==> config.mk <==
export PLATFORM = ihp-sg13g2
export DESIGN_NAME = qe_counter
export DESIGN_NICKNAME = d
export VERILOG_FILES = /design/src/rtl/qe_pkg.sv /design/src/rtl/qe_sync.sv /design/src/rtl/qe_counter.sv
export SDC_FILE = /design/constraint.sdc
export NUM_CORES = 1
export LEC_CHECK = 0
export ABC_AREA = 1
export BUFFER_PORTS_ARGS = -buffer_cell sg13g2_buf_2
export CAP_MARGIN = 20
export CORE_MARGIN = 20
export CORE_UTILIZATION = 55
export DETAILED_ROUTE_END_ITERATION = 8
export MAX_ROUTING_LAYER = Metal4
export PLACE_DENSITY = 0.82
export SYNTH_ARGS = -nofsm -noshare
export SYNTH_HDL_FRONTEND = slang
export SYNTH_SLANG_ARGS = --single-unit
export TNS_END_PERCENT = 100
==> constraint.sdc <==
create_clock -name clk -period 2.4 [get_ports clk]
set_clock_uncertainty 0.15 [all_clocks]
set_input_delay 0 -clock clk [delete_from_list [all_inputs] [get_ports clk]]
set_output_delay 0 -clock clk [all_outputs]
set_load 0.01 [all_outputs]
==> src/rtl/qe_pkg.sv <==
// Shared types and helpers for the quadrature-encoder counter: decode modes,
// step classification and the forward Gray-sequence lookup.
package qe_pkg;

   localparam logic [1:0] QE_X1 = 2'd0;
   localparam logic [1:0] QE_X2 = 2'd1;
   localparam logic [1:0] QE_X4 = 2'd2;

   typedef enum logic [1:0] {
      STEP_NONE = 2'd0,
      STEP_UP   = 2'd1,
      STEP_DN   = 2'd2,
      STEP_ILL  = 2'd3
   } step_e;

   // Forward sequence on {i,q}: 00 -> 10 -> 11 -> 01 -> 00
   function automatic logic [1:0] qe_fwd_next(input logic [1:0] iq);
      logic [1:0] nxt;
      case (iq)
         2'b00:   nxt = 2'b10;
         2'b10:   nxt = 2'b11;
         2'b11:   nxt = 2'b01;
         default: nxt = 2'b00;
      endcase
      return nxt;
   endfunction

   function automatic step_e qe_classify(input logic [1:0] prev, input logic [1:0] cur);
      step_e s;
      if (prev == cur)
         s = STEP_NONE;
      else if ((prev ^ cur) == 2'b11)
         s = STEP_ILL;
      else if (qe_fwd_next(prev) == cur)
         s = STEP_UP;
      else
         s = STEP_DN;
      return s;
   endfunction

endpackage

==> src/rtl/qe_sync.sv <==
// Multi-flop synchroniser for one asynchronous encoder pin.
module qe_sync #(
   parameter int STAGES = 2
) (
   input  logic clk,
   input  logic rst,
   input  logic d,
   output logic s
);

   logic [STAGES-1:0] sync_q;
   logic [STAGES-1:0] sync_d;

   always_comb begin
      sync_d = {sync_q[STAGES-2:0], d};
   end

   always_ff @(posedge clk or posedge rst) begin
      if (rst) begin
         sync_q <= '0;
      end else begin
         sync_q <= sync_d;
      end
   end

   assign s = sync_q[STAGES-1];

endmodule

==> src/rtl/qe_counter.sv <==
// Quadrature-encoder position counter: pin synchronisation, x1/x2/x4 decode,
// wrapping position with carry/borrow, load, index capture and error flag.
module qe_counter
   import qe_pkg::*;
#(
   parameter int WIDTH       = 16,
   parameter int SYNC_STAGES = 2,
   parameter bit IDX_ZERO    = 1'b0
) (
   input  logic             clk,
   input  logic             rst,
   input  logic             i,
   input  logic             q,
   input  logic             idx,
   input  logic [1:0]       mode,
   input  logic             dir_inv,
   input  logic             load,
   input  logic [WIDTH-1:0] load_val,
   input  logic             err_clr,
   output logic [WIDTH-1:0] count,
   output logic             dir,
   output logic             c,
   output logic             b,
   output logic             err,
   output logic [WIDTH-1:0] idx_cap,
   output logic             idx_valid
);

   // Stay unprimed until the synchronisers and prev hold real pin data, so
   // pins already away from 00 at reset release never look like a transition.
   localparam int            PW         = $clog2(SYNC_STAGES + 2);
   localparam logic [PW-1:0] PRIME_LAST = PW'(SYNC_STAGES + 1);

   logic             i_s, q_s, idx_s;
   logic [1:0]       cur_iq;
   logic [1:0]       prev_q, prev_d;
   logic             idx_prev_q, idx_prev_d;
   logic [PW-1:0]    prime_cnt_q, prime_cnt_d;
   logic             primed;
   logic [WIDTH-1:0] count_q, count_d;
   logic [WIDTH-1:0] idx_cap_q, idx_cap_d;
   logic             dir_q, dir_d;
   logic             c_q, c_d;
   logic             b_q, b_d;
   logic             err_q, err_d;
   logic             idx_valid_q, idx_valid_d;
   logic             counted;
   logic             idx_rise;
   step_e            raw_step;
   step_e            step;

   qe_sync #(.STAGES(SYNC_STAGES)) u_sync_i   (.clk(clk), .rst(rst), .d(i),   .s(i_s));
   qe_sync #(.STAGES(SYNC_STAGES)) u_sync_q   (.clk(clk), .rst(rst), .d(q),   .s(q_s));
   qe_sync #(.STAGES(SYNC_STAGES)) u_sync_idx (.clk(clk), .rst(rst), .d(idx), .s(idx_s));

   assign cur_iq   = {i_s, q_s};
   assign primed   = (prime_cnt_q == PRIME_LAST);
   assign idx_rise = primed & idx_s & ~idx_prev_q;

   always_comb begin
      raw_step = qe_classify(prev_q, cur_iq);
      case (mode)
         QE_X1:   counted = ((prev_q == 2'b00) && (cur_iq == 2'b10)) ||
                            ((prev_q == 2'b10) && (cur_iq == 2'b00));
         QE_X2:   counted = prev_q[1] ^ cur_iq[1];
         default: counted = 1'b1;
      endcase
      step = STEP_NONE;
      if (primed) begin
         if (raw_step == STEP_ILL)
            step = STEP_ILL;
         else if ((raw_step != STEP_NONE) && counted)
            step = ((raw_step == STEP_UP) ^ dir_inv) ? STEP_UP : STEP_DN;
      end
   end

   always_comb begin
      prev_d      = cur_iq;
      idx_prev_d  = idx_s;
      prime_cnt_d = primed ? prime_cnt_q : prime_cnt_q + PW'(1);
      count_d     = count_q;
      idx_cap_d   = idx_cap_q;
      idx_valid_d = idx_valid_q;
      dir_d       = dir_q;
      c_d         = 1'b0;
      b_d         = 1'b0;
      err_d       = (err_q & ~err_clr) | (step == STEP_ILL);

      // Load wins over the index clear, which wins over the decoded step.
      if (load) begin
         count_d     = load_val;
         idx_valid_d = 1'b0;
      end else if (IDX_ZERO && idx_rise) begin
         count_d = '0;
      end else if (step == STEP_UP) begin
         count_d = count_q + WIDTH'(1);
         c_d     = (count_q == '1);
         dir_d   = 1'b1;
      end else if (step == STEP_DN) begin
         count_d = count_q - WIDTH'(1);
         b_d     = (count_q == '0);
         dir_d   = 1'b0;
      end

      if (idx_rise) begin
         idx_cap_d   = count_q;
         idx_valid_d = 1'b1;
      end
   end

   always_ff @(posedge clk or posedge rst) begin
      if (rst) begin
         prev_q      <= 2'b00;
         idx_prev_q  <= 1'b0;
         prime_cnt_q <= '0;
         count_q     <= '0;
         idx_cap_q   <= '0;
         idx_valid_q <= 1'b0;
         dir_q       <= 1'b0;
         c_q         <= 1'b0;
         b_q         <= 1'b0;
         err_q       <= 1'b0;
      end else begin
         prev_q      <= prev_d;
         idx_prev_q  <= idx_prev_d;
         prime_cnt_q <= prime_cnt_d;
         count_q     <= count_d;
         idx_cap_q   <= idx_cap_d;
         idx_valid_q <= idx_valid_d;
         dir_q       <= dir_d;
         c_q         <= c_d;
         b_q         <= b_d;
         err_q       <= err_d;
      end
   end

   assign count     = count_q;
   assign dir       = dir_q;
   assign c         = c_q;
   assign b         = b_q;
   assign err       = err_q;
   assign idx_cap   = idx_cap_q;
   assign idx_valid = idx_valid_q;

endmodule

# ---- Word-level counts from Yosys, hierarchy flattened
# Cells that the tools add are included.
dict set report totals {
  regBits 48
}
dict set report op_classes {
  n_addsub 3
  reduce_logical 13
  mux 23
  bitwise_logic 10
  n_eq_ne 14
}
# cell n
set ops {}
lappend ops {{$mux 16} 3}
lappend ops {{$mux 2} 9}
lappend ops {{$add 16x1->16 const B} 1}
lappend ops {{$eq 16x16->1 const B} 1}
lappend ops {{$eq 2x2->1 const B} 8}
lappend ops {{$logic_not 16->1} 1}
lappend ops {{$sub 16x1->16 const B} 1}
lappend ops {{$mux 1} 9}
lappend ops {{$eq 2x1->1 const B} 3}
lappend ops {{$logic_not 2->1} 3}
lappend ops {{$pmux 2 s3} 1}
lappend ops {{$reduce_bool 2->1} 3}
lappend ops {{$eq 2x2->1} 2}
lappend ops {{$and 1x1->1} 3}
lappend ops {{$logic_and 1x1->1} 3}
lappend ops {{$not 1->1} 3}
lappend ops {{$reduce_bool 3->1} 1}
lappend ops {{$add 2x1->2 const B} 1}
lappend ops {{$pmux 1 s2} 1}
lappend ops {{$reduce_and 2->1} 1}
lappend ops {{$xor 1x1->1} 2}
lappend ops {{$xor 2x2->2} 1}
lappend ops {{$logic_or 1x1->1} 1}
lappend ops {{$or 1x1->1} 1}

# ---- Depth between registers and ports, before layout
# Gate-level depths: netlist of run 1.
dict set report depth {
  ltp_word 18
  mapped_depth 21
}

# ---- Modules after synthesis
# From an unflattened synthesis of run 1, not the netlist that was laid out.
dict set report unflattened {
  hier_cells 308
  hier_area_um2 4677.0
}
# module instances cells_per_inst area_each_um2
set modules_own_cells {}
lappend modules_own_cells {qe_counter 1 299 4361.3}
lappend modules_own_cells {qe_sync 3 3 105.2}

# ---- Worst setup path after synthesis of run 1
# Ideal clock, no wire load.
dict set report synth_path {
  path_kind {register -> register}
  start {register u_sync_q.sync_q[1]}
  end {register count_q[15] (netlist: count[15])}
  arrival_time_ns 1.412
  setup_ns 0.119
  period_less_slack_ns 1.682
  n_path_buf 1
  path_slack_ns 0.718
  t_required_ns 2.131
  stages_incl_launch_ff 19
  path_cell_list {dfrbpq_1 xor2_1 a21oi_1 nor2_2 nand2_2 buf_8 xnor2_1 nand2_2 nor2_2 nand2_2 nand2_2 nand2_2 nand2_2 nand2_1 nand2_1 nand2_1 nand2_1 nand3_1 nand2_1}
}
dict set report synth_via {
  elab_chain_cells 13
}
# element line_no
set synth_rtl {}
lappend synth_rtl {{from (decl)} qe_sync.sv:11} ;# logic [STAGES-1:0] sync_q;
lappend synth_rtl {{from (signal assigned)} qe_sync.sv:22} ;# sync_q <= sync_d;
lappend synth_rtl {{$eq 2x2->1 / $xor 2x2->2 (equally long branches)} {qe_pkg.sv:34, qe_pkg.sv:32}}
lappend synth_rtl {{$mux 2 / $eq 2x2->1 (equally long branches)} {qe_pkg.sv:34, qe_pkg.sv:32}}
lappend synth_rtl {{$mux 2} qe_pkg.sv:32} ;# else if ((prev ^ cur) == 2'b11)
lappend synth_rtl {{$mux 2} qe_pkg.sv:30} ;# if (prev == cur)
lappend synth_rtl {{$eq 2x1->1} qe_counter.sv:73} ;# step = ((raw_step == STEP_UP) ^ dir_inv) ? STEP_UP : STEP_DN;
lappend synth_rtl {{$xor 1x1->1} qe_counter.sv:73}
lappend synth_rtl {{$mux 2} qe_counter.sv:73}
lappend synth_rtl {{$mux 2} qe_counter.sv:72} ;# else if ((raw_step != STEP_NONE) && counted)
lappend synth_rtl {{$mux 2 *} qe_counter.sv:70} ;# if (raw_step == STEP_ILL)
lappend synth_rtl {{$mux 2 *} qe_counter.sv:69} ;# if (primed) begin
lappend synth_rtl {{$eq 2x1->1} qe_counter.sv:95} ;# end else if (step == STEP_UP) begin
lappend synth_rtl {{$mux 16} qe_counter.sv:95}
lappend synth_rtl {{$mux 16} qe_counter.sv:90} ;# if (load) begin
lappend synth_rtl {{to (signal assigned)} qe_counter.sv:127} ;# count_q <= count_d;
lappend synth_rtl {{to (decl)} qe_counter.sv:40} ;# logic [WIDTH-1:0] count_q, count_d;
# Every way passes the cells marked *; elsewhere a longest branch is shown, timed or not.
# A chain may end at the register's enable or synchronous reset.

# ---- Worst setup path after layout of run 1
dict set report layout_path {
  start {register u_sync_q.sync_q[1]}
  end {register count_q[14] (netlist: count[14])}
}
# The elaborated chain is that of the path after synthesis.

==> results of run 1 <==
==> worst max path at each step <==
stage                             startpoint        end  slack [ps]  cells past startpoint
final                     u_sync_q.sync_q[1]  count[14]         260                     14
after global routing      u_sync_i.sync_q[1]  count[14]          70                     15
after detailed placement  u_sync_i.sync_q[1]  count[15]         340                     16
after CTS                 u_sync_i.sync_q[1]  count[15]         330                     16
after global placement    u_sync_q.sync_q[1]  count[15]         460                     15
after floorplan           u_sync_q.sync_q[1]  count[15]         720                     18
==> registers in the layout (all words and copies together) (netlist names) <==
name / flops
u_sync_idx.sync_q: 2
dir: 1
prime_cnt_q: 2
u_sync_i.sync_q: 2
c: 1
prev_q: 2
b: 1
u_sync_q.sync_q: 2
idx_cap: 16
count: 16
idx_valid: 1
err: 1
idx_prev_q: 1
==> routing by layer <==
metal / track usage, % / part of all wire (%) / routed length (µm)
Metal5: - / 0 / 0
Metal4: 0.188 / 4.5 / 447
Metal3: 12.6 / 45 / 4470
Metal2: 20.5 / 51 / 5050
==> power groups by stage <==
stage | Clock (mW) | Combinational (mW) | Sequential, mW
after CTS | 0.312 | 0.600 | 1.30
after floorplan | 0 | 0.359 | 1.32
after global placement | 0 | 0.557 | 1.31
after detailed placement | 0 | 0.572 | 1.31
after global routing | 0.339 | 0.667 | 1.31
final | 0.304 | 0.605 | 1.30
==> kinds of logic (layout without fill, tap and decap cells) <==
family / count (synthesis) / in the layout / share of synthesized area (%)
AOI/OAI and AO/OA: 59 / 59 / 12.0
buffers and inverters: 42 / 149 / 6.19
and+or+nand+nor: 131 / 131 / 23.5
DFF: 48 / 48 / 50.2
muxes: 1 / 1 / 0.387
xor gates and xnor gates: 25 / 25 / 7.74
==> cells in the mapped netlist <==
cell / count / area share (%)
a21oi_1: 8 / 1.5
a21oi_2: 1 / 0.31
a22oi_1: 13 / 3.0
and2_1: 2 / 0.39
buf_1: 8 / 1.2
buf_4: 1 / 0.31
buf_8: 2 / 1.0
dfrbpq_1: 48 / 50
inv_1: 30 / 3.5
inv_2: 1 / 0.15
mux2_1: 1 / 0.39
nand2_1: 65 / 10
nand2_2: 11 / 2.6
nand2b_1: 4 / 0.77
nand3_1: 20 / 3.9
nand3b_1: 1 / 0.27
nand4_1: 3 / 0.70
nor2_1: 11 / 1.7
nor2_2: 2 / 0.46
nor2b_1: 2 / 0.39
nor3_1: 3 / 0.58
nor3_2: 1 / 0.35
nor4_1: 6 / 1.4
o21ai_1: 37 / 7.2
xnor2_1: 22 / 6.8
xor2_1: 3 / 0.93
==> worst max-delay path: stages, from the launching register on <==
cell and delay [ps]:
dfrbpq_1 230, xor2_1 140, a21oi_1 100, nor2_2 130, nand2_2 130, buf_1 190, buf_1 180, xnor2_1 180
nand2_1 130, nor3_1 140, nand2_1 110, nand2_1 50, nand2b_1 70, nand3_1 50, nand2_1 50
==> area by class of cell <==
type | instances | area [µm²]
Sequential cell | 48 | 2350
Fill cell | 367 | 2180
Multi-Input combinational cell | 216 | 2050
Timing Repair Buffer | 109 | 1130
Inverter | 31 | 171
Clock buffer | 9 | 131
==> through the flow <==
stage | util [%] | worst slack [ps] | instances | hold slack, ps | total power [mW]
finish | 72.8 | 260 | 413 | 42.5 | 2.21
global route | 72.8 | 73.5 | 413 | 56.8 | 2.31
CTS | 72.8 | 328 | 413 | 45.6 | 2.21
detailed placement | 66.0 | 344 | 379 | -58.7 | 1.88
global placement | 66.0 | 464 | 379 | -59.2 | 1.86
floorplan | - | 718 | 306 | -118 | 1.68
==> repair_timing <==
item                      CTS  global route
setup buffers               0             0
hold buffers               25             0
hold endpoints to repair   29             0
==> flow_summary_export.csv, run 1 <==
group,metric,value,unit
run_status,run_status,"finished clean",
worst_setup_path,r2r-end,"count[14]",
timing,min_period,2140,ps
placement,routabilityCongestion,0.623,
grt,grt_max_degree,9,
die,start_util,58.5,%
min_path,min_path_cells,0,
worst_setup_path,crit_type,"flip-flop to flip-flop",
cts,cts_resized,0,
routing,route.detailed.drc,0,
power,p_clk_share,13.8,%
grt,track_usage,11.3,%
min_path,min_path_type,"flip-flop to flip-flop",
die,io_pins,63,
placement,dp_hpwl,7730,µm
synth,netlist_instances,306,
power,leakagePower,176,nW
synth,synth_area,4690,µm²
power,internal-power,1.61,mW
layout,layout_common_cells,"nand2_1 (65), buf_2 (62), dfrbpq_1 (48), o21ai_1 (37), inv_1 (30)",
timing,fin_setup_tns,0,ps
min_path,min_from,"u_sync_i.sync_q[0]",
die,dieArea,17500,µm²
grt,antenna_found_initial,0,
routing,routedWlPerCell,24.1,µm
run,maxCapViolations,0,
synth,seq_area_frac_synth,50.2,%
worst_setup_path,end_kind,"flip-flop",
die,die_w,132,µm
layout,area_delta_synth_final,24.3,%
grt,grt_first_pass_wirelength,15800,µm
layout,antenna_cells,0,
routing,viasPerCell,5.78,
power,power.share.combinational,27.4,%
timing,rsz0062_at_grt,"false",
placement,place_area,5290,µm²
cts,cts_max_level,3,
layout,layout_commonest_cell,"nand2_1",
cts,root_buffer,"buf_4",
routing,drt-initial-drc-count,125,
die,rows,23,
cts,cts.sinks,48,
power,ir_worst_vdd,2.78,mV
cts,cts_buffer_depth,2,
routing,vias,2389,
synth,yosysWarnings,1,
worst_setup_path,rrSetupSlack,260,ps
power,p_seq_share,58.8,%
worst_setup_path,crit_arrival,2110,ps
layout,finalInstanceArea,5830,µm²
layout,nets,441,
worst_setup_path,timing.rr.start,"u_sync_q.sync_q[1]",
timing,tightest_slew,261,ps
synth,syn_nets,332,
power,powerDensity,379,nW/µm²
worst_setup_path,start_kind,"flip-flop",
cts,cts_tree,"built",
die,n_tap_cell,0,
synth,synth_cell_types,26,
placement,port_buffers,62,
cts,cts_buffers,9,
worst_setup_path,cp.required,2370,ps
layout,drive_gt1_share,21.1,%
die,die_y,132,µm
timing,clock.fmax,0.467,GHz
routing,drt-total-wl,9970,µm
power,power_switching,593,µW
timing,setup_viol,0,
worst_setup_path,reg2reg_depth,14,
cts,clk_latency,230,ps
cts,clkTransAtPathRegs,50,ps
timing,maxSlewHeadroom,89.6,%
timing,slew_violations,0,
timing,period_share,89.2,%
die,coreArea,8010,µm²
synth,synth_seq_cells,48,
timing,final_hold_viol_count,0,
grt,gr-total-overflow,0,
routing,antenna_left,0,
synth,syn_avg_cell_area,15.3,µm²
worst_setup_path,critical_path.max_fanout,8,
min_path,whs_endpoint,"u_sync_i.sync_q[1]",
power,swShare,26.9,%
routing,firstDrtPassIters,4,
grt,grt_pass1_vias,2448,
timing,drv_fanout,0,
Note: power is estimated with default switching activity, not from simulation.
==> inputs of run 2 (changes only) <==
--- a/config.mk
+++ b/config.mk
@@ -11,7 +11,6 @@
 export CORE_MARGIN = 20
 export CORE_UTILIZATION = 55
 export DETAILED_ROUTE_END_ITERATION = 8
-export MAX_ROUTING_LAYER = Metal4
 export PLACE_DENSITY = 0.82
 export SYNTH_ARGS = -nofsm -noshare
 export SYNTH_HDL_FRONTEND = slang
==> flow_summary_export.csv, run 2 (synthesis results as in run 1) <==
group,metric,value,unit
routing,vias,2394,
die,coreArea,8010,µm²
cts,cts_tree,"built",
layout,antenna_cells,0,
placement,dp_hpwl,7730,µm
routing,highest_layer,"Metal4",
die,dieArea,17500,µm²
layout,seq_area,2350,µm²
grt,gr-total-overflow,0,
cts,clkTransAtPathRegs,50,ps
cts,cts_buffers,9,
placement,place_area,5290,µm²
placement,port_buffers,62,
placement,routabilityCongestion,0.504,
worst_setup_path,cp_cell_sequence,"xor2_1 > a21oi_1 > nor2_2 > nand2_2 > buf_1 > buf_1 > xnor2_1 > nand2_1 > nor3_1 > nand2_1 > nand2_1 > nand2b_1 > nand3_1 > nand2_1",
run,maxCapViolations,0,
worst_setup_path,reg2reg_depth,14,
worst_setup_path,end_kind,"flip-flop",
worst_setup_path,cpPeakStageDelay,230,ps
worst_setup_path,critical_path.max_fanout,8,
run_status,run_status,"finished clean",
layout,layout_common_cells,"nand2_1 (65), buf_2 (62), dfrbpq_1 (48), o21ai_1 (37), inv_1 (30)",
timing,rsz0062_at_grt,"false",
timing,period_share,88.4,%
die,die_w,132,µm
worst_setup_path,start_kind,"flip-flop",
timing,slew_violations,0,
timing,setup_viol,0,
grt,grt_first_pass_wirelength,15800,µm
cts,cts_buffer_depth,2,
grt,grt_max_degree,9,
die,start_util,58.5,%
worst_setup_path,path_common_cell,"nand2_1",
power,leakagePower,176,nW
worst_setup_path,critPathLaunch,"u_sync_q.sync_q[1]",
timing,drv_fanout,0,
cts,cts_resized,0,
timing,maxSlewHeadroom,89.9,%
timing,fin_setup_tns,0,ps
grt,grt_pass1_vias,2446,
layout,finalInstanceArea,5830,µm²
routing,route.detailed.drc,0,
die,die_y,132,µm
worst_setup_path,crit_type,"flip-flop to flip-flop",
layout,layout_commonest_cell,"nand2_1",
routing,wirelength_metal2,5040,µm
layout,n_fill_cell,367,
routing,viasPerCell,5.80,
layout,drive_gt1_share,21.1,%
cts,cts.sinks,48,
die,n_tap_cell,0,
routing,antenna_left,0,
layout,nets,441,
worst_setup_path,cp.required,2370,ps
power,ir_worst_vdd,2.77,mV
min_path,min_path_type,"flip-flop to flip-flop",
power,powerDensity,378,nW/µm²
routing,wl_metal3,4440,µm
timing,tightest_slew,253,ps
routing,route.metal4.wl,435,µm
die,rows,23,
placement,post-place-ws,344,ps
grt,track_usage,8.08,%
layout,multi_input_area,2050,µm²
layout,area_delta_synth_final,24.3,%
worst_setup_path,r2r-end,"count[14]",
timing,final_hold_viol_count,0,
timing,min_period,2120,ps
timing,fin_ws,278,ps
worst_setup_path,crit_arrival,2090,ps
routing,drt-total-wl,9920,µm
die,io_pins,63,
worst_setup_path,endpoint,"count[14]",
cts,clk_latency,230,ps
worst_setup_path,slowest_stage,"dfrbpq_1",
cts,root_buffer,"buf_4",
worst_setup_path,rrSetupSlack,280,ps
routing,routedWlPerCell,24.0,µm
grt,antenna_found_initial,0,
timing,clock.fmax,0.471,GHz
routing,firstDrtPassIters,4,
routing,drt-initial-drc-count,145,
cts,cts_max_level,3,
worst_setup_path,timing.rr.start,"u_sync_q.sync_q[1]",
## run 2: repair_timing
item / CTS / global route
hold buffers: 25 / 0
setup buffers: 0 / 0
endpoints found under the hold margin: 29 / 0
## run 2: worst min-delay path by stage
stage | startpoint | endpoint | slack (ps) | cells after the start
floorplan | i | u_sync_i.sync_q[0] | -120 | 0
global placement | idx | u_sync_idx.sync_q[0] | -60 | 1
detailed placement | q | u_sync_q.sync_q[0] | -60 | 1
CTS | u_sync_i.sync_q[0] | u_sync_i.sync_q[1] | 50 | 0
global route | u_sync_i.sync_q[0] | u_sync_i.sync_q[1] | 60 | 0
finish | u_sync_i.sync_q[0] | u_sync_i.sync_q[1] | 40 | 0
## run 2: area by class of cell
type / count / area share [%]
multi-input cells: 216 / 35.1
clock buffers: 9 / 2.24
flip-flops and latches: 48 / 40.3
repair buffers: 109 / 19.4
inverters: 31 / 2.93
## run 2: per-stage QoR
stage               utilization (%)  hold WS [ps]  std cells  total power [mW]
finish                         72.8          43.5        413              2.20
global placement               66.0         -59.2        379              1.86
floorplan                         -          -118        306              1.68
detailed placement             66.0         -58.7        379              1.88
CTS                            72.8          45.6        413              2.21
global route                   72.8          57.5        413              2.31
## run 2: per-layer routing
| metal | track usage (%) | vias up |
|---|---|---|
| Metal3 | 12.6 | 67 |
| Metal5 | 0 | - |
| Metal2 | 20.4 | 1057 |
| Metal1 | - | 1270 |
| Metal4 | 0.269 | 0 |
## run 2: worst max-delay path: cells and delay by family (launching register included)
kind / cells / cell delay [ps]
AND/OR/NAND/NOR: 9 / 840
buffers and inverters: 2 / 380
XOR/XNOR: 2 / 320
flip-flops: 1 / 230
AO/OA/AOI/OAI: 1 / 100
## run 2: report_power, final
part           switching, mW  internal, mW  total (mW)
clock                  0.165         0.138       0.303
combinational          0.351         0.252       0.604
sequential            0.0730          1.22        1.30
total                  0.589          1.61        2.20
==> inputs of run 3 (changes only) <==
--- a/config.mk
+++ b/config.mk
@@ -8,10 +8,12 @@
 export ABC_AREA = 1
 export BUFFER_PORTS_ARGS = -buffer_cell sg13g2_buf_2
 export CAP_MARGIN = 20
+export CELL_PAD_IN_SITES_DETAIL_PLACEMENT = 0
+export CELL_PAD_IN_SITES_GLOBAL_PLACEMENT = 1
 export CORE_MARGIN = 20
-export CORE_UTILIZATION = 55
+export CORE_UTILIZATION = 43
 export DETAILED_ROUTE_END_ITERATION = 8
-export PLACE_DENSITY = 0.82
+export PLACE_DENSITY_LB_ADDON = 0.1
 export SYNTH_ARGS = -nofsm -noshare
 export SYNTH_HDL_FRONTEND = slang
 export SYNTH_SLANG_ARGS = --single-unit
==> flow_summary_export.csv, run 3 (synthesis results as in run 1) <==
group,metric,value,unit
worst_setup_path,critPathLaunch,"u_sync_q.sync_q[1]",
layout,multi_input_area,2050,µm²
timing,maxSlewHeadroom,85.8,%
cts,clk_latency,230,ps
cts,cts_hold_buf,25,
worst_setup_path,cp.required,2370,ps
placement,place_area,5280,µm²
timing,fin_setup_tns,0,ps
worst_setup_path,path_common_cell,"nand2_1",
grt,track_usage,6.66,%
cts,cts_buffers,9,
routing,route.metal4.wl,126,µm
power,p_clk_share,13.9,%
run,maxCapViolations,0,
layout,final-instance-count-excl-fill,411,
routing,drt-initial-drc-count,140,
layout,final_util,56.8,%
cts,cts_buffer_depth,2,
cts,root_buffer,"buf_4",
power,swShare,26.6,%
power,power_switching,585,µW
worst_setup_path,reg2reg_depth,15,
routing,viasPerCell,5.76,
grt,gr-total-overflow,0,
grt,antenna_found_initial,0,
power,power.share.combinational,27.1,%
cts,post_cts.repair.setup_buffers,0,
grt,grt_max_degree,9,
die,die_w,144,µm
die,n_tap_cell,0,
die,rows,26,
run_status,run_status,"finished clean",
routing,firstDrtPassIters,4,
routing,drt-total-wl,10100,µm
worst_setup_path,crit_type,"flip-flop to flip-flop",
die,die_y,144,µm
grt,grt_first_pass_wirelength,15600,µm
die,dieArea,20900,µm²
layout,seq_area,2350,µm²
timing,drv_fanout,0,
die,coreArea,10200,µm²
routing,wl_metal3,4990,µm
timing,rsz0062_at_grt,"false",
worst_setup_path,crit_arrival,2000,ps
placement,dp_hpwl,7970,µm
power,report.power.total,2.20,mW
worst_setup_path,cp_cell_sequence,"xor2_1 > a21oi_1 > nor2_2 > nand2_2 > buf_2 > buf_2 > buf_1 > xnor2_1 > inv_1 > nor3_2 > nand3_1 > nand2_1 > nand2_1 > nand3_1 > nand2_1",
timing,final_hold_viol_count,0,
timing,period_share,84.3,%
timing,clock.fmax,0.494,GHz
power,leakagePower,306,nW
layout,finalInstanceArea,5820,µm²
placement,routabilityCongestion,0.530,
power,powerDensity,378,nW/µm²
die,start_util,45.8,%
worst_setup_path,cpPeakStageDelay,220,ps
routing,routedWlPerCell,24.7,µm
worst_setup_path,slowest_stage,"dfrbpq_1",
worst_setup_path,start_kind,"flip-flop",
layout,drive_gt1_share,21.7,%
worst_setup_path,critical_path.max_fanout,7,
timing,min_period,2020,ps
power,p_seq_share,59.0,%
placement,placedCellCount,377,
timing,tightest_slew,356,ps
cts,cts_resized,0,
routing,vias,2367,
worst_setup_path,rrSetupSlack,380,ps
timing,slew_violations,0,
layout,n_fill_cell,582,
worst_setup_path,endpoint,"count[15]",
power,internal-power,1.61,mW
routing,antenna_left,0,
routing,wirelength_metal2,5020,µm
cts,cts_max_level,3,
worst_setup_path,r2r-end,"count[15]",
die,io_pins,63,
routing,route.detailed.drc,0,
placement,port_buffers,62,
layout,area_delta_synth_final,24.1,%
layout,layout_common_cells,"nand2_1 (65), buf_2 (64), dfrbpq_1 (48), o21ai_1 (37), inv_1 (30)",
min_path,min_path_type,"input pin to flip-flop",
worst_setup_path,timing.rr.start,"u_sync_q.sync_q[1]",
power,ir_worst_vdd,3.64,mV
layout,layout_commonest_cell,"nand2_1",
timing,setup_viol,0,
cts,clkTransAtPathRegs,50,ps
cts,cts.sinks,48,
cts,cts_tree,"built",
layout,nets,439,
grt,grt_pass1_vias,2483,
layout,antenna_cells,0,
worst_setup_path,end_kind,"flip-flop",
-- run 3: changes by cell type in the layout (fill, tap and decap cells not counted), sizes merged --
cell  change
buf       -2
-- run 3: power by group through the flow --
| stage | clock network (mW) | logic [mW] | registers [mW] |
|---|---|---|---|
| floorplan | 0 | 0.359 | 1.32 |
| global placement | 0 | 0.576 | 1.31 |
| detailed placement | 0 | 0.575 | 1.31 |
| CTS | 0.316 | 0.603 | 1.30 |
| global route | 0.340 | 0.664 | 1.31 |
| finish | 0.306 | 0.595 | 1.30 |
-- run 3: layout make-up --
cell class / count / area share (%)
clock buffer: 9 / 2.25
inverter: 31 / 2.93
multi-input combinational: 216 / 35.2
sequential: 48 / 40.4
timing repair buffer: 107 / 19.2
-- run 3: layer usage --
layer   global-route usage (%)  vias up  part of all wire, %
Metal1                       -     1261                    -
Metal2                    15.3     1082                   50
Metal3                    11.7       24                   49
Metal4                       0        0                  1.2
Metal5                       0        -                    0
-- run 3: worst min path at each step --
stage | cells after the start | slack (ps) | start | endpoint
after floorplan | 0 | -120 | i | u_sync_i.sync_q[0]
after global placement | 1 | -60 | q | u_sync_q.sync_q[0]
after detailed placement | 1 | -60 | q | u_sync_q.sync_q[0]
after CTS | 5 | 20 | mode[1] | dir
after global routing | 2 | 50 | q | u_sync_q.sync_q[0]
final | 5 | 20 | mode[1] | dir
-- run 3: through the flow --
step	hold slack, ps	setup WS [ps]
6_report	23.6	377
5_1_grt	49.2	174
4_1_cts	16.0	382
3_5_place_dp	-59.0	399
3_3_place_gp	-59.3	432
2_1_floorplan	-118	718
-- run 3: worst max-delay path, delay by kind of cell (launching register included) --
kind / cells / cell delay, ps
and+or+nand+nor: 8 / 710
buffers and inverters: 4 / 500
xor gates and xnor gates: 2 / 250
DFF: 1 / 220
AOI/OAI and AO/OA: 1 / 90
